--- src/rtl/plot_stream_arbiter_pkg.sv ---
// Shared widths, screen bounds and FSM encodings for the
// pixel-stream arbiter in front of the VGA adapter.
package plot_stream_arbiter_pkg;

  localparam int X_W_DEF      = 8;
  localparam int Y_W_DEF      = 7;
  localparam int COLOR_W_DEF  = 3;
  localparam int SCREEN_W_DEF = 160;
  localparam int SCREEN_H_DEF = 120;

  typedef enum logic [1:0] {
    ST_IDLE    = 2'd0,
    ST_STREAM  = 2'd1,
    ST_RELEASE = 2'd2
  } state_e;

endpackage

--- src/rtl/plot_stream_arbiter_rr_pick.sv ---
// Combinational round-robin picker: first requester at or
// after the pointer, modulo N.
module plot_stream_arbiter_rr_pick #(
  parameter int N     = 3,
  parameter int IDX_W = 2
) (
  input  logic [N-1:0]     req_i,
  input  logic [IDX_W-1:0] ptr_i,
  output logic [N-1:0]     grant_o,
  output logic [IDX_W-1:0] idx_o,
  output logic             valid_o
);

  int j;

  always_comb begin
    grant_o = '0;
    idx_o   = '0;
    valid_o = 1'b0;
    j       = 0;
    for (int i = 0; i < N; i++) begin
      j = int'(ptr_i) + i;
      if (j >= N) j = j - N;
      if (!valid_o && req_i[j]) begin
        valid_o    = 1'b1;
        grant_o[j] = 1'b1;
        idx_o      = IDX_W'(j);
      end
    end
  end

endmodule

--- src/rtl/plot_stream_arbiter.sv ---
// Shares the VGA pixel-write port between renderers: burst grant,
// round-robin rotation, clipping and an idle-burst watchdog.
module plot_stream_arbiter
  import plot_stream_arbiter_pkg::*;
#(
  parameter int NUM_SRC       = 3,
  parameter int X_W           = X_W_DEF,
  parameter int Y_W           = Y_W_DEF,
  parameter int COLOR_W       = COLOR_W_DEF,
  parameter int SCREEN_WIDTH  = SCREEN_W_DEF,
  parameter int SCREEN_HEIGHT = SCREEN_H_DEF,
  parameter int TIMEOUT       = 1023
) (
  input  logic                       clock,
  input  logic                       reset,
  input  logic [NUM_SRC-1:0]         src_req,
  input  logic [NUM_SRC-1:0]         src_plot,
  input  logic [NUM_SRC*X_W-1:0]     src_x,
  input  logic [NUM_SRC*Y_W-1:0]     src_y,
  input  logic [NUM_SRC*COLOR_W-1:0] src_color,
  output logic [NUM_SRC-1:0]         src_grant,
  output logic [X_W-1:0]             out_x,
  output logic [Y_W-1:0]             out_y,
  output logic [COLOR_W-1:0]         out_color,
  output logic                       plot,
  output logic                       out_pause,
  output logic                       timeout_err
);

  localparam int IDX_W = (NUM_SRC > 1) ? $clog2(NUM_SRC) : 1;
  localparam int WD_W  = (TIMEOUT > 0) ? $clog2(TIMEOUT + 1) : 1;

  localparam logic [WD_W-1:0] WD_MAX = WD_W'(TIMEOUT);
  localparam logic [X_W:0]    SW_LIM = (X_W + 1)'(SCREEN_WIDTH);
  localparam logic [Y_W:0]    SH_LIM = (Y_W + 1)'(SCREEN_HEIGHT);

  state_e               state_q, state_d;
  logic [NUM_SRC-1:0]   grant_q, grant_d;
  logic [IDX_W-1:0]     idx_q, idx_d;
  logic [IDX_W-1:0]     rr_q, rr_d;
  logic [WD_W-1:0]      wd_q, wd_d;
  logic [X_W-1:0]       x_q, x_d;
  logic [Y_W-1:0]       y_q, y_d;
  logic [COLOR_W-1:0]   c_q, c_d;
  logic                 plot_q, plot_d;
  logic                 err_q, err_d;

  logic [NUM_SRC-1:0]   pick_grant;
  logic [IDX_W-1:0]     pick_idx;
  logic                 pick_valid;

  logic                 sel_req;
  logic                 sel_plot;
  logic [X_W-1:0]       sel_x;
  logic [Y_W-1:0]       sel_y;
  logic [COLOR_W-1:0]   sel_c;
  logic                 in_bounds;
  logic [WD_W-1:0]      wd_inc;
  logic                 revoke;

  plot_stream_arbiter_rr_pick #(
    .N     (NUM_SRC),
    .IDX_W (IDX_W)
  ) u_pick (
    .req_i   (src_req),
    .ptr_i   (rr_q),
    .grant_o (pick_grant),
    .idx_o   (pick_idx),
    .valid_o (pick_valid)
  );

  assign sel_req   = src_req[idx_q];
  assign sel_plot  = src_plot[idx_q];
  assign sel_x     = src_x[int'(idx_q)*X_W +: X_W];
  assign sel_y     = src_y[int'(idx_q)*Y_W +: Y_W];
  assign sel_c     = src_color[int'(idx_q)*COLOR_W +: COLOR_W];
  assign in_bounds = ({1'b0, sel_x} < SW_LIM) &&
                     ({1'b0, sel_y} < SH_LIM);

  // Saturating idle counter; TIMEOUT of 0 never revokes.
  assign wd_inc = (wd_q == WD_MAX) ? wd_q : wd_q + 1'b1;
  assign revoke = (TIMEOUT != 0) && !sel_plot && (wd_inc == WD_MAX);

  always_comb begin
    state_d = state_q;
    grant_d = grant_q;
    idx_d   = idx_q;
    rr_d    = rr_q;
    wd_d    = wd_q;
    x_d     = x_q;
    y_d     = y_q;
    c_d     = c_q;
    plot_d  = 1'b0;
    err_d   = err_q;
    unique case (state_q)
      ST_IDLE: begin
        if (pick_valid) begin
          grant_d = pick_grant;
          idx_d   = pick_idx;
          wd_d    = '0;
          state_d = ST_STREAM;
        end
      end
      ST_STREAM: begin
        x_d    = sel_x;
        y_d    = sel_y;
        c_d    = sel_c;
        plot_d = sel_plot & in_bounds;
        wd_d   = sel_plot ? '0 : wd_inc;
        if (!sel_req) begin
          grant_d = '0;
          state_d = ST_RELEASE;
        end else if (revoke) begin
          grant_d = '0;
          err_d   = 1'b1;
          state_d = ST_RELEASE;
        end
      end
      ST_RELEASE: begin
        rr_d    = (int'(idx_q) == NUM_SRC - 1) ? '0 : idx_q + 1'b1;
        wd_d    = '0;
        state_d = ST_IDLE;
      end
      default: begin
        grant_d = '0;
        state_d = ST_IDLE;
      end
    endcase
  end

  always_ff @(posedge clock) begin
    if (reset) begin
      state_q <= ST_IDLE;
      grant_q <= '0;
      idx_q   <= '0;
      rr_q    <= '0;
      wd_q    <= '0;
      x_q     <= '0;
      y_q     <= '0;
      c_q     <= '0;
      plot_q  <= 1'b0;
      err_q   <= 1'b0;
    end else begin
      state_q <= state_d;
      grant_q <= grant_d;
      idx_q   <= idx_d;
      rr_q    <= rr_d;
      wd_q    <= wd_d;
      x_q     <= x_d;
      y_q     <= y_d;
      c_q     <= c_d;
      plot_q  <= plot_d;
      err_q   <= err_d;
    end
  end

  assign src_grant   = grant_q;
  assign out_x       = x_q;
  assign out_y       = y_q;
  assign out_color   = c_q;
  assign plot        = plot_q;
  assign timeout_err = err_q;
  assign out_pause   = (|src_req) | (state_q != ST_IDLE);

endmodule

--- config.mk ---
export PLATFORM = asap7
export DESIGN_NAME = plot_stream_arbiter
export DESIGN_NICKNAME = d
export VERILOG_FILES = /design/src/rtl/plot_stream_arbiter_pkg.sv /design/src/rtl/plot_stream_arbiter_rr_pick.sv /design/src/rtl/plot_stream_arbiter.sv
export SDC_FILE = /design/constraint.sdc
export NUM_CORES = 1
export LEC_CHECK = 0
export ABC_AREA = 1
export BUFFER_PORTS_ARGS = -buffer_cell BUFx2_ASAP7_75t_R
export CELL_PAD_IN_SITES_DETAIL_PLACEMENT = 1
export CELL_PAD_IN_SITES_GLOBAL_PLACEMENT = 2
export CORE_MARGIN = 1.5
export CORE_UTILIZATION = 32
export CORNER = WC
export CTS_CLUSTER_DIAMETER = 40
export CTS_CLUSTER_SIZE = 30
export DETAILED_ROUTE_END_ITERATION = 16
export PLACE_DENSITY_LB_ADDON = 0.1
export SYNTH_ARGS = -nofsm -noshare
export SYNTH_HDL_FRONTEND = slang
export SYNTH_HIERARCHICAL = 1
export SYNTH_MINIMUM_KEEP_SIZE = 0
export SYNTH_SLANG_ARGS = --single-unit
--- constraint.sdc ---
# times in ps, capacitances in fF
create_clock -name clock -period 520 [get_ports clock]
set_clock_uncertainty 20 [all_clocks]
set_input_delay 104 -clock clock [delete_from_list [all_inputs] [get_ports clock]]
set_output_delay 104 -clock clock [all_outputs]
set_load 2 [all_outputs]
# ---- Word-level counts from Yosys, hierarchy flattened
# Cells that the tools add are included.
dict set report word_totals {
  regBits 39
  latchBits 0
  ram_bits 0
  mem_bits_ro 0
  input_bits 62
  wordCells 111
  memories 0
}
dict set report op_classes {
  add_sub_neg 7
  multipliers 2
  div 0
  n_lt_le_gt_ge 12
  n_eq_ne 7
  shift 3
  n_mux 44
  bitwise_logic 6
  n_reduce_logical 20
}
# cell count
set op_table {}
lappend op_table {{$ge 32x1->1 const B} 3}
lappend op_table {{$lt 32x4->1 const B} 3}
lappend op_table {{$mux 32} 3}
lappend op_table {{$ge 32x3->1 const B} 2}
lappend op_table {{$sub 32x3->32 const B} 2}
lappend op_table {{$mux 10} 3}
lappend op_table {{$pmux 10 s3} 1}
lappend op_table {{$shiftx 24x6->8} 1}
lappend op_table {{$shiftx 21x6->7} 1}
lappend op_table {{$eq 10x10->1 const B} 2}
lappend op_table {{$mux 3} 6}
lappend op_table {{$mux 1} 14}
lappend op_table {{$mux 2} 7}
lappend op_table {{$add 10x1->10 const B} 1}
lappend op_table {{$bmux 1 s2} 5}
lappend op_table {{$pmux 3 s3} 1}
lappend op_table {{$shiftx 9x5->3} 1}
lappend op_table {{$lt 8x8->1 const B} 1}
lappend op_table {{$logic_and 1x1->1} 7}
lappend op_table {{$lt 7x7->1 const B} 1}
lappend op_table {{$demux 1 s2} 3}
lappend op_table {{$or 3x3->3} 2}
lappend op_table {{$reduce_and 2->1} 3}
lappend op_table {{$reduce_and 3->1} 2}
lappend op_table {{other kinds (22)} 26}

# ---- Longest topological paths before layout
# Gate-level depths: netlist (run 1).
dict set report depth {
  depth_word 14
  mapped_depth 11
}

# ---- Modules after synthesis
# Netlist (run 1), hierarchy kept.
# mod instances cells_each area_each_um2
set modules_own_cells {}
lappend modules_own_cells {plot_stream_arbiter 1 295 34.117}
lappend modules_own_cells {plot_stream_arbiter_rr_pick 1 38 4.491}

# ---- Worst setup path before layout (run 1)
# No wires, ideal clock.
dict set report synth_path {
  path_type {register -> register}
  start {register wd_q[1]}
  end {register state_q[0]}
  setup_ps 28.7
  t_arrival_ps 411.7
  required_ps 471.3
  path_slack_ps 59.6
  path_stages_with_launch 10
  path_buffers 0
  synth_period_minus_slack_ps 460.4
  path_cell_list {DFFHQNx1 > NOR2x2 > NAND2x2 > NOR2x2 > NAND2x2 > NOR2x2 > OAI21x1 > NOR2x1 > AOI21x1 > OA21x2}
}
dict set report synth_via {
  elab_chain_cells 6
  elab_cells_between_ends 7
  cone_classes {add/sub: 1; eq/ne: 3; mux: 1; reduce/logical: 2}
}
# element line
set synth_rtl {}
lappend synth_rtl {{start, declared} plot_stream_arbiter.sv:41} ;# logic [WD_W-1:0] wd_q, wd_d;
lappend synth_rtl {{start signal, assigned} plot_stream_arbiter.sv:148} ;# wd_q <= wd_d;
lappend synth_rtl {{$add 10x1->10 / $eq 10x10->1 (equally long branches)} plot_stream_arbiter.sv:81} ;# assign wd_inc = (wd_q == WD_MAX) ? wd_q : wd_q + 1'b1;
lappend synth_rtl {{$mux 10 *} plot_stream_arbiter.sv:81}
lappend synth_rtl {{$eq 10x10->1 *} plot_stream_arbiter.sv:82} ;# assign revoke = (TIMEOUT != 0) && !sel_plot && (wd_inc == WD_MAX);
lappend synth_rtl {{$logic_and 1x1->1 *} plot_stream_arbiter.sv:82}
lappend synth_rtl {{$ne 3x3->1 (no line) *} --}
lappend synth_rtl {{$reduce_and 2->1 (no line) *} --}
lappend synth_rtl {{end signal, assigned} plot_stream_arbiter.sv:144} ;# state_q <= state_d;
lappend synth_rtl {{end, declared} plot_stream_arbiter.sv:37} ;# state_e state_q, state_d;
# Every way passes the cells marked *; elsewhere a longest branch is shown, timed or not.
# A chain may end at the register's enable or synchronous reset.

# ---- Worst setup path after layout (run 1)
dict set report layout_path {
  start {register wd_q[2]}
  end {register grant_q[1], in the netlist src_grant[1]}
}
dict set report layout_via {
  elab_chain_cells 6
  elab_cells_between_ends 7
  cone_classes {add/sub: 1; eq/ne: 3; mux: 1; reduce/logical: 2}
}
# element line
set layout_rtl {}
lappend layout_rtl {{$add 10x1->10 / $eq 10x10->1 (equally long branches)} plot_stream_arbiter.sv:81}
lappend layout_rtl {{$mux 10 *} plot_stream_arbiter.sv:81}
lappend layout_rtl {{$eq 10x10->1 *} plot_stream_arbiter.sv:82}
lappend layout_rtl {{$logic_and 1x1->1 *} plot_stream_arbiter.sv:82}
lappend layout_rtl {{$ne 3x3->1 (no line) *} --}
lappend layout_rtl {{$reduce_and 3->1 (no line) *} --}
lappend layout_rtl {{end signal, assigned} plot_stream_arbiter.sv:145} ;# grant_q <= grant_d;
lappend layout_rtl {{end, declared} plot_stream_arbiter.sv:38} ;# logic [NUM_SRC-1:0] grant_q, grant_d;
# Marks and branches as above.

==> results.yml, run 1 <==
global_route:
  grt_pass1_vias: 3089
  grt_usage_pct: 6.03
  grt.overflow.total: 0
  grt_pass1_wl_um: 1510
  busiest_layer: "M2"
  grt_max_degree: 23
  grtUsagem4_pct: 2.16
  use_m2_pct: 12.4
  m3_usage_pct: 11.9
timing:
  post-route-period-util_pct: 92.0
  period_minus_slack_ps: 478
  rsz0062_at_grt: "no"
  hold_viol: 0
  tightest_slew_ps: 201
  relSlewSlack_pct: 37.3
  setup_viol: 0
  final.setup.worst_slack_ps: 41.7
  totalNegativeSetupSlack_ps: 0
  holdWs_ps: 44.7
  fmax_ghz: 2.09
  finalMaxSlewViolations: 0
place:
  post-place-ws_ps: 41.6
  gp_congestion: 0.505
  io_buffer_count: 85
  dpl.hpwl_um: 771
synth:
  yosysSeqAreaShare_pct: 29.5
  ys_ff_latch: 39
  yosysTopAreaCellShare_pct: 29.5
  netlist_area_um2: 38.6
  synth_cells: 333
  yosys_warnings: 33
  synth.avg_cell_area_um2: 0.116
  synthDistinctLibCells: 31
  synth_nets: 395
  synth_area_leader_cell: "DFFHQNx1"
  synthTopCellsByArea: "DFFHQNx1 29%, OA21x2 11%, AO21x1 8.2%"
clock_tree:
  path_clk_slew_ps: 35
  cts_root_buf: "BUFx4"
  cts_hold_buffers: 0
  cts_max_level: 2
  clock_sinks: 39
  clock_path_buffers: 2
  ctsResizeCount: 0
  cts_buffers: 5
  postCtsSetupRepairBufs: 0
  cts_tree: "built"
  clk_latency_ps: 81
die:
  core.rowCount: 40
  die_area_um2: 196
  die_h_um: 14.0
  coreArea_um2: 118
  start_util_pct: 32.6
  die_w_um: 14.0
  io_pins: 86
final_layout:
  utilization_pct: 39.3
  final_nets: 471
  nFillCells: 805
  area_growth_pct: 20.5
  insertedDiodeCount: 0
  drive_gt1_share_pct: 41.3
worst_hold_path:
  hold_path.startpoint: "src_x[5]"
  holdPathStages: 3
  hold_path_end: "out_x[5]$_SDFFE_PP0P_"
  hold_class: "in -> reg"
critical_path:
  worstPathMaxFanout: 7
  cp_data_required_time_ps: 558
  startpoint_type: "flip-flop"
  crit_type: "reg -> reg"
  r2r_start: "wd_q[2]$_SDFFE_PP0P_"
  r2r_end: "src_grant[1]$_SDFFE_PP0P_"
  setup.worst_path.start: "wd_q[2]$_SDFFE_PP0P_"
  reg2reg_depth: 10
  r2r_setup_slack_ps: 42
  cp.arrival_ps: 516
  critical_path.endpoint_type: "flip-flop"
outcome:
  outcome: "completed"
detailed_routing:
  first_pass_iters: 2
  drtAntennaViolNets: 0
  post_drt_via_cell_ratio: 6.16
  drtIter0Drc: 25
  drt_wl_total_um: 972
  remaining_drc_errors: 0
  drt-wirelength-per-cell_um: 1.99
  via_count: 3014
pwr:
  power_mw: 0.221
  p_leak_nw: 553
  p_per_area_nw_per_um2: 4760
  vdd_drop_max_v: 0.00149
flow_run:
  max-cap-violations: 0
==> cell usage after synthesis (all sizes together) <==
master	instances
OA21	41
AND5	1
AND4	2
OR3	4
AO32	6
AOI22	4
NOR3	4
AOI221	3
AND2	6
NAND2	22
AOI21	17
XOR2	2
AO21	36
NAND3	2
OAI21	10
BUF	26
INV	58
DFFHQN	39
OR4	1
OR5	3
AO22	2
NOR2	23
AND3	21
==> state kept, by name (all words and copies together), names as in the netlist <==
signal,flops
wd_q,10
out_x,8
out_y,7
out_color,3
src_grant,3
idx_q,2
rr_q,2
state_q,2
plot,1
timeout_err,1
==> final cells by class <==
class,instances,area [µm²],area share [%]
timing repair buffer,95,7.09,15.2
clock buffer,7,0.831,1.79
sequential,39,11.4,24.4
inverter,58,2.71,5.83
multi-input combinational,210,22.2,47.7
tap,80,2.33,5.01
==> how the worst max path moves through the flow <==
| stage | cells past startpoint | endpoint |
|---|---|---|
| global route | 10 | src_grant[2]$_SDFFE_PP0P_ |
| global placement | 9 | state_q[0]$_SDFFE_PP0P_ |
| CTS | 10 | src_grant[1]$_SDFFE_PP0P_ |
| detailed placement | 9 | state_q[0]$_SDFFE_PP0P_ |
| finish | 10 | src_grant[1]$_SDFFE_PP0P_ |
| floorplan | 9 | state_q[0]$_SDFFE_PP0P_ |
==> report_power, final <==
part | switching [mW] | internal (mW) | total [mW] | leakage [nW]
Combinational | 0.0489 | 0.0405 | 0.0898 | 435
Sequential | 0.00389 | 0.0823 | 0.0862 | 104
Clock | 0.0227 | 0.0226 | 0.0453 | 14.4
==> routing by layer <==
metal  share of wire [%]  wire length [µm]
M2                    39               378
M3                    45               442
M4                   6.2                60
M5                   9.4                91
M6                     0                 0
M7                     0                 0
==> per-stage QoR <==
| stage | instances | cell area, µm² |
|---|---|---|
| after floorplan | 333 | 38.6 |
| after global placement | 482 | 45.7 |
| after detailed placement | 482 | 45.7 |
| after CTS | 489 | 46.5 |
| after global routing | 489 | 46.5 |
| final | 489 | 46.5 |
==> critical path, cell delays in order, from the launching register on <==
cell,delay [ps]
DFFHQNx1,106
NOR2x2,37
NAND2x2,28
NOR2x2,34
NAND2x2,38
NOR2x2,33
OAI21x1,33
NOR2x1,29
AOI21x1,49
OAI21x1,27
AOI21x1,20
==> layout by cell type, fill, tap and decap left out, drive strengths merged, types with 2 or more instances in the layout <==
cell and instances:
AOI221 3, AND3 21, AND2 6, OR3 4, AO32 6, NOR2 23, OA21 41, DFFHQN 39
OAI21 10, AND4 2, INV 58, NAND3 2, XOR2 2, BUF 102, AOI22 4, AO21 36
NAND2 22, NOR3 4, OR5 3, AO22 2, AOI21 17
==> logic make-up after synthesis <==
| logic type | Yosys count | share of synthesized area, % |
|---|---|---|
| compound gates | 119 | 32.7 |
| simple gates | 89 | 23.9 |
| buf+inv | 84 | 13.1 |
| flops | 39 | 29.5 |
| xor+xnor | 2 | 0.831 |
(Power assumes the default switching activity.)
==> run 2: changes to the inputs <==
- CELL_PAD_IN_SITES_DETAIL_PLACEMENT: 1 -> 0
==> results.yml, run 2 (synthesized netlist as in run 1, its figures left out) <==
outcome:
  outcome: "completed"
detailed_routing:
  drtIter0Drc: 50
  wl_m3_um: 439
  post_drt_via_cell_ratio: 6.07
  drtAntennaViolNets: 0
  m2_length_um: 369
  drt_wl_total_um: 954
  drt-wirelength-per-cell_um: 1.95
  remaining_drc_errors: 0
  via_count: 2961
  first_pass_iters: 2
  wl_m4_um: 62
clock_tree:
  cts_root_buf: "BUFx4"
  clock_sinks: 39
  cts_max_level: 2
  clock_path_buffers: 2
  postCtsSetupRepairBufs: 0
  ctsResizeCount: 0
  cts_buffers: 5
  path_clk_slew_ps: 33
  cts_hold_buffers: 0
  cts_tree: "built"
  clk_latency_ps: 82
critical_path:
  cp_top_family: "simple AND/OR/NAND/NOR gates"
  worstPathMaxFanout: 7
  cp_data_required_time_ps: 559
  path_cells: "NOR2x2 > NAND2x2 > NOR2x2 > NAND2x2 > NOR2x2 > OAI21x1 > NOR2x1 > AOI21x1 > OAI21x1 > AOI21x1"
  r2r_setup_slack_ps: 45
  startpoint_type: "flip-flop"
  cpPeakStageDelay_ps: 104
  path_buf_inv: 0
  cp.arrival_ps: 514
  r2r_end: "src_grant[1]$_SDFFE_PP0P_"
  r2r_start: "wd_q[2]$_SDFFE_PP0P_"
  reg2reg_depth: 10
  crit_top_cell: "NOR2x2"
  cpMaxStageDelayCell: "DFFHQNx1"
  crit_type: "reg -> reg"
  critical_path.endpoint_type: "flip-flop"
worst_hold_path:
  holdPathStages: 3
  hold_path_end: "out_x[6]$_SDFFE_PP0P_"
  hold_class: "in -> reg"
  hold_path.startpoint: "src_x[6]"
pwr:
  p_per_area_nw_per_um2: 4590
  p_leak_nw: 548
  vdd_drop_max_v: 0.00221
die:
  die_w_um: 14.0
  die_h_um: 14.0
  die_area_um2: 196
  coreArea_um2: 118
  io_pins: 86
  core.rowCount: 40
  start_util_pct: 32.6
place:
  gp_congestion: 0.505
  io_buffer_count: 85
  dpl.hpwl_um: 746
final_layout:
  utilization_pct: 39.1
  nFillCells: 660
  area_growth_pct: 19.9
  insertedDiodeCount: 0
  final_nets: 471
  final_cell_mix: "93 x BUFx2, 52 x INVx1, 41 x OA21x2"
  multi_input_area_um2: 22.2
  largest_register: "wd_q"
  largest_reg_flops: 10
  final_common_cell: "BUFx2"
  ff_latch_area_um2: 11.4
  drive_gt1_share_pct: 41.2
timing:
  period_minus_slack_ps: 475
  totalNegativeSetupSlack_ps: 0
  fmax_ghz: 2.11
  setup_viol: 0
  holdWs_ps: 43.1
  rsz0062_at_grt: "no"
  post-route-period-util_pct: 91.3
  relSlewSlack_pct: 37.8
  hold_viol: 0
  finalMaxSlewViolations: 0
  tightest_slew_ps: 199
global_route:
  grt_max_degree: 23
  grt.overflow.total: 0
  grt_usage_pct: 6.06
  grt_pass1_vias: 3001
  grt_pass1_wl_um: 1490
flow_run:
  max-cap-violations: 0
==> run 2: final cells by class <==
class,instances,share of cell area [%]
clock buffers,6,1.26
inverters,58,5.86
flip-flops and latches,39,24.6
well taps,80,5.04
repair buffers,95,15.3
multi-input cells,210,48.0
==> run 2: power by group <==
| part | switching, mW | internal [mW] |
|---|---|---|
| Combinational | 0.0486 | 0.0405 |
| Clock | 0.0216 | 0.0151 |
| Sequential | 0.00389 | 0.0823 |
| Total | 0.0741 | 0.138 |
==> run 2: routing by layer <==
layer / up-vias / global-route usage (%) / part of all wire, %
M7: - / 0 / 0
M2: 1514 / 12.2 / 39
M3: 126 / 11.7 / 46
M6: 0 / 0 / 0
M5: 0 / 3.07 / 8.6
M4: 67 / 2.79 / 6.5
M1: 1254 / - / -
==> run 2: worst max path at each step <==
stage / start / to / slack (ps) / depth (start not counted)
floorplan: wd_q[1]$_SDFFE_PP0P_ / state_q[0]$_SDFFE_PP0P_ / 60 / 9
global route: wd_q[2]$_SDFFE_PP0P_ / src_grant[1]$_SDFFE_PP0P_ / 21 / 10
finish: wd_q[2]$_SDFFE_PP0P_ / src_grant[1]$_SDFFE_PP0P_ / 45 / 10
detailed placement: wd_q[2]$_SDFFE_PP0P_ / state_q[0]$_SDFFE_PP0P_ / 46 / 9
CTS: wd_q[2]$_SDFFE_PP0P_ / src_grant[1]$_SDFFE_PP0P_ / 43 / 10
global placement: wd_q[2]$_SDFFE_PP0P_ / state_q[0]$_SDFFE_PP0P_ / 52 / 9
==> run 2: through the flow <==
stage	area, µm²	cells	worst slack (ps)	power, mW
6_report	46.3	488	45.4	0.213
5_1_grt	46.3	488	20.6	0.223
3_5_place_dp	45.7	482	46.3	0.180
2_1_floorplan	38.6	333	59.6	0.160
3_3_place_gp	45.7	482	52.2	0.180
4_1_cts	46.3	488	42.7	0.216
==> run 2: worst reg2reg max path: cells and delay by family, from the launching register on <==
kind / cells / stage delay [ps]
AOI/OAI and AO/OA: 4 / 130
DFF: 1 / 104
and+or+nand+nor: 6 / 198
==> run 3: changes to the inputs <==
- CORE_MARGIN: 1.5 -> 2
- PLACE_DENSITY: not set -> 0.92
- PLACE_DENSITY_LB_ADDON: 0.1 -> not set
==> results.yml, run 3 (synthesized netlist as in run 1, its figures left out) <==
critical_path:
  startpoint_type: "flip-flop"
  worstPathMaxFanout: 7
  path_cells: "NOR2x2 > NAND2x2 > NOR2x2 > NAND2x2 > OAI21x1 > NAND2x1 > NOR2x1 > AOI21x1 > OAI21x1 > AOI21x1"
  cp.arrival_ps: 509
  cpPeakStageDelay_ps: 105
  cpMaxStageDelayCell: "DFFHQNx1"
  crit_type: "reg -> reg"
  cp_data_required_time_ps: 559
  critical_path.endpoint_type: "flip-flop"
timing:
  totalNegativeSetupSlack_ps: 0
  post-route-period-util_pct: 90.3
  relSlewSlack_pct: 36.2
  tightest_slew_ps: 204
  fmax_ghz: 2.13
  finalMaxSlewViolations: 0
  setup_viol: 0
  rsz0062_at_grt: "no"
  hold_viol: 0
  period_minus_slack_ps: 470
detailed_routing:
  first_pass_iters: 4
  drt-wirelength-per-cell_um: 1.97
  post_drt_via_cell_ratio: 6.39
  remaining_drc_errors: 0
  drtAntennaViolNets: 0
  drtIter0Drc: 34
  drt_wl_total_um: 967
  via_count: 3129
final_layout:
  nFillCells: 623
  fin_area_um2: 46.5
  final_common_cell: "BUFx2"
  final_nets: 471
  largest_reg_flops: 10
  area_growth_pct: 20.5
  drive_gt1_share_pct: 41.5
  insertedDiodeCount: 0
  largest_register: "wd_q"
  final_cell_mix: "93 x BUFx2, 52 x INVx1, 41 x OA21x2"
clock_tree:
  clock_path_buffers: 2
  clk_latency_ps: 83
  clock_sinks: 39
  cts_buffers: 5
  cts_max_level: 2
  cts_hold_buffers: 0
  cts_root_buf: "BUFx4"
  postCtsSetupRepairBufs: 0
  cts_tree: "built"
  ctsResizeCount: 0
  path_clk_slew_ps: 36
die:
  start_util_pct: 32.8
  core.rowCount: 40
  die_h_um: 15.0
  die_area_um2: 225
  coreArea_um2: 118
  die_w_um: 15.0
  io_pins: 86
global_route:
  grt.overflow.total: 0
  grt_pass1_vias: 2963
  grt_usage_pct: 5.06
  grt_pass1_wl_um: 1490
  grt_max_degree: 23
pwr:
  vdd_drop_max_v: 0.00216
  p_leak_nw: 553
  p_per_area_nw_per_um2: 4770
outcome:
  outcome: "completed"
worst_hold_path:
  hold_class: "in -> reg"
place:
  dpl.hpwl_um: 791
  io_buffer_count: 85
  place_area_um2: 45.7
  gp_congestion: 0.530
flow_run:
  max-cap-violations: 0
==> run 3: path summary, 6_finish.rpt <==
path / from / to / slack [ps] / depth (start not counted)
setup / recovery: wd_q[2]$_SDFFE_PP0P_ / src_grant[0]$_SDFFE_PP0P_ / 50 / 10
hold / removal: src_x[7] / out_x[7]$_SDFFE_PP0P_ / 39 / 3
setup reg to reg: wd_q[2]$_SDFFE_PP0P_ / src_grant[0]$_SDFFE_PP0P_ / 50 / 10
hold reg to reg: src_grant[2]$_SDFFE_PP0P_ / src_grant[2]$_SDFFE_PP0P_ / 73 / 3
==> run 3: where the power goes <==
group | internal (mW) | switching, mW
logic | 0.0402 | 0.0492
clock network | 0.0215 | 0.0247
registers | 0.0821 | 0.00381
total | 0.144 | 0.0777
==> run 3: layout make-up <==
class                   instances  area, µm²  share of cell area, %
flip-flops and latches         39       11.4                   24.4
clock inverters                 2      0.175                  0.376
multi-input cells             210       22.2                   47.7
well taps                      80       2.33                   5.01
repair buffers                 95       7.04                   15.1
clock buffers                   6      0.714                   1.54
inverters                      58       2.71                   5.83
==> run 3: per-layer routing <==
| layer | routed length (µm) | GRT usage [%] |
|---|---|---|
| M3 | 451 | 9.79 |
| M7 | 0 | 0 |
| M2 | 362 | 10.5 |
| M4 | 64 | 1.56 |
| M5 | 87 | 2.89 |
| M6 | 0 | 0 |
==> run 3: stage by stage <==
stage	total power [mW]	hold slack, ps	utilization [%]	std cells	setup slack [ps]
floorplan	0.160	74.9	-	333	59.6
global placement	0.179	74.1	38.8	482	57.3
detailed placement	0.179	74.1	38.8	482	50.6
CTS	0.224	38.4	39.5	490	46.5
global route	0.231	38.2	39.5	490	27.6
finish	0.222	39.3	39.5	490	50.2
==> run 3: worst max-delay path: cells and delay by family (launching register included) <==
family	cells	cell delay, ps
and+or+nand+nor	6	195
DFF	1	105
AOI/OAI and AO/OA	4	126
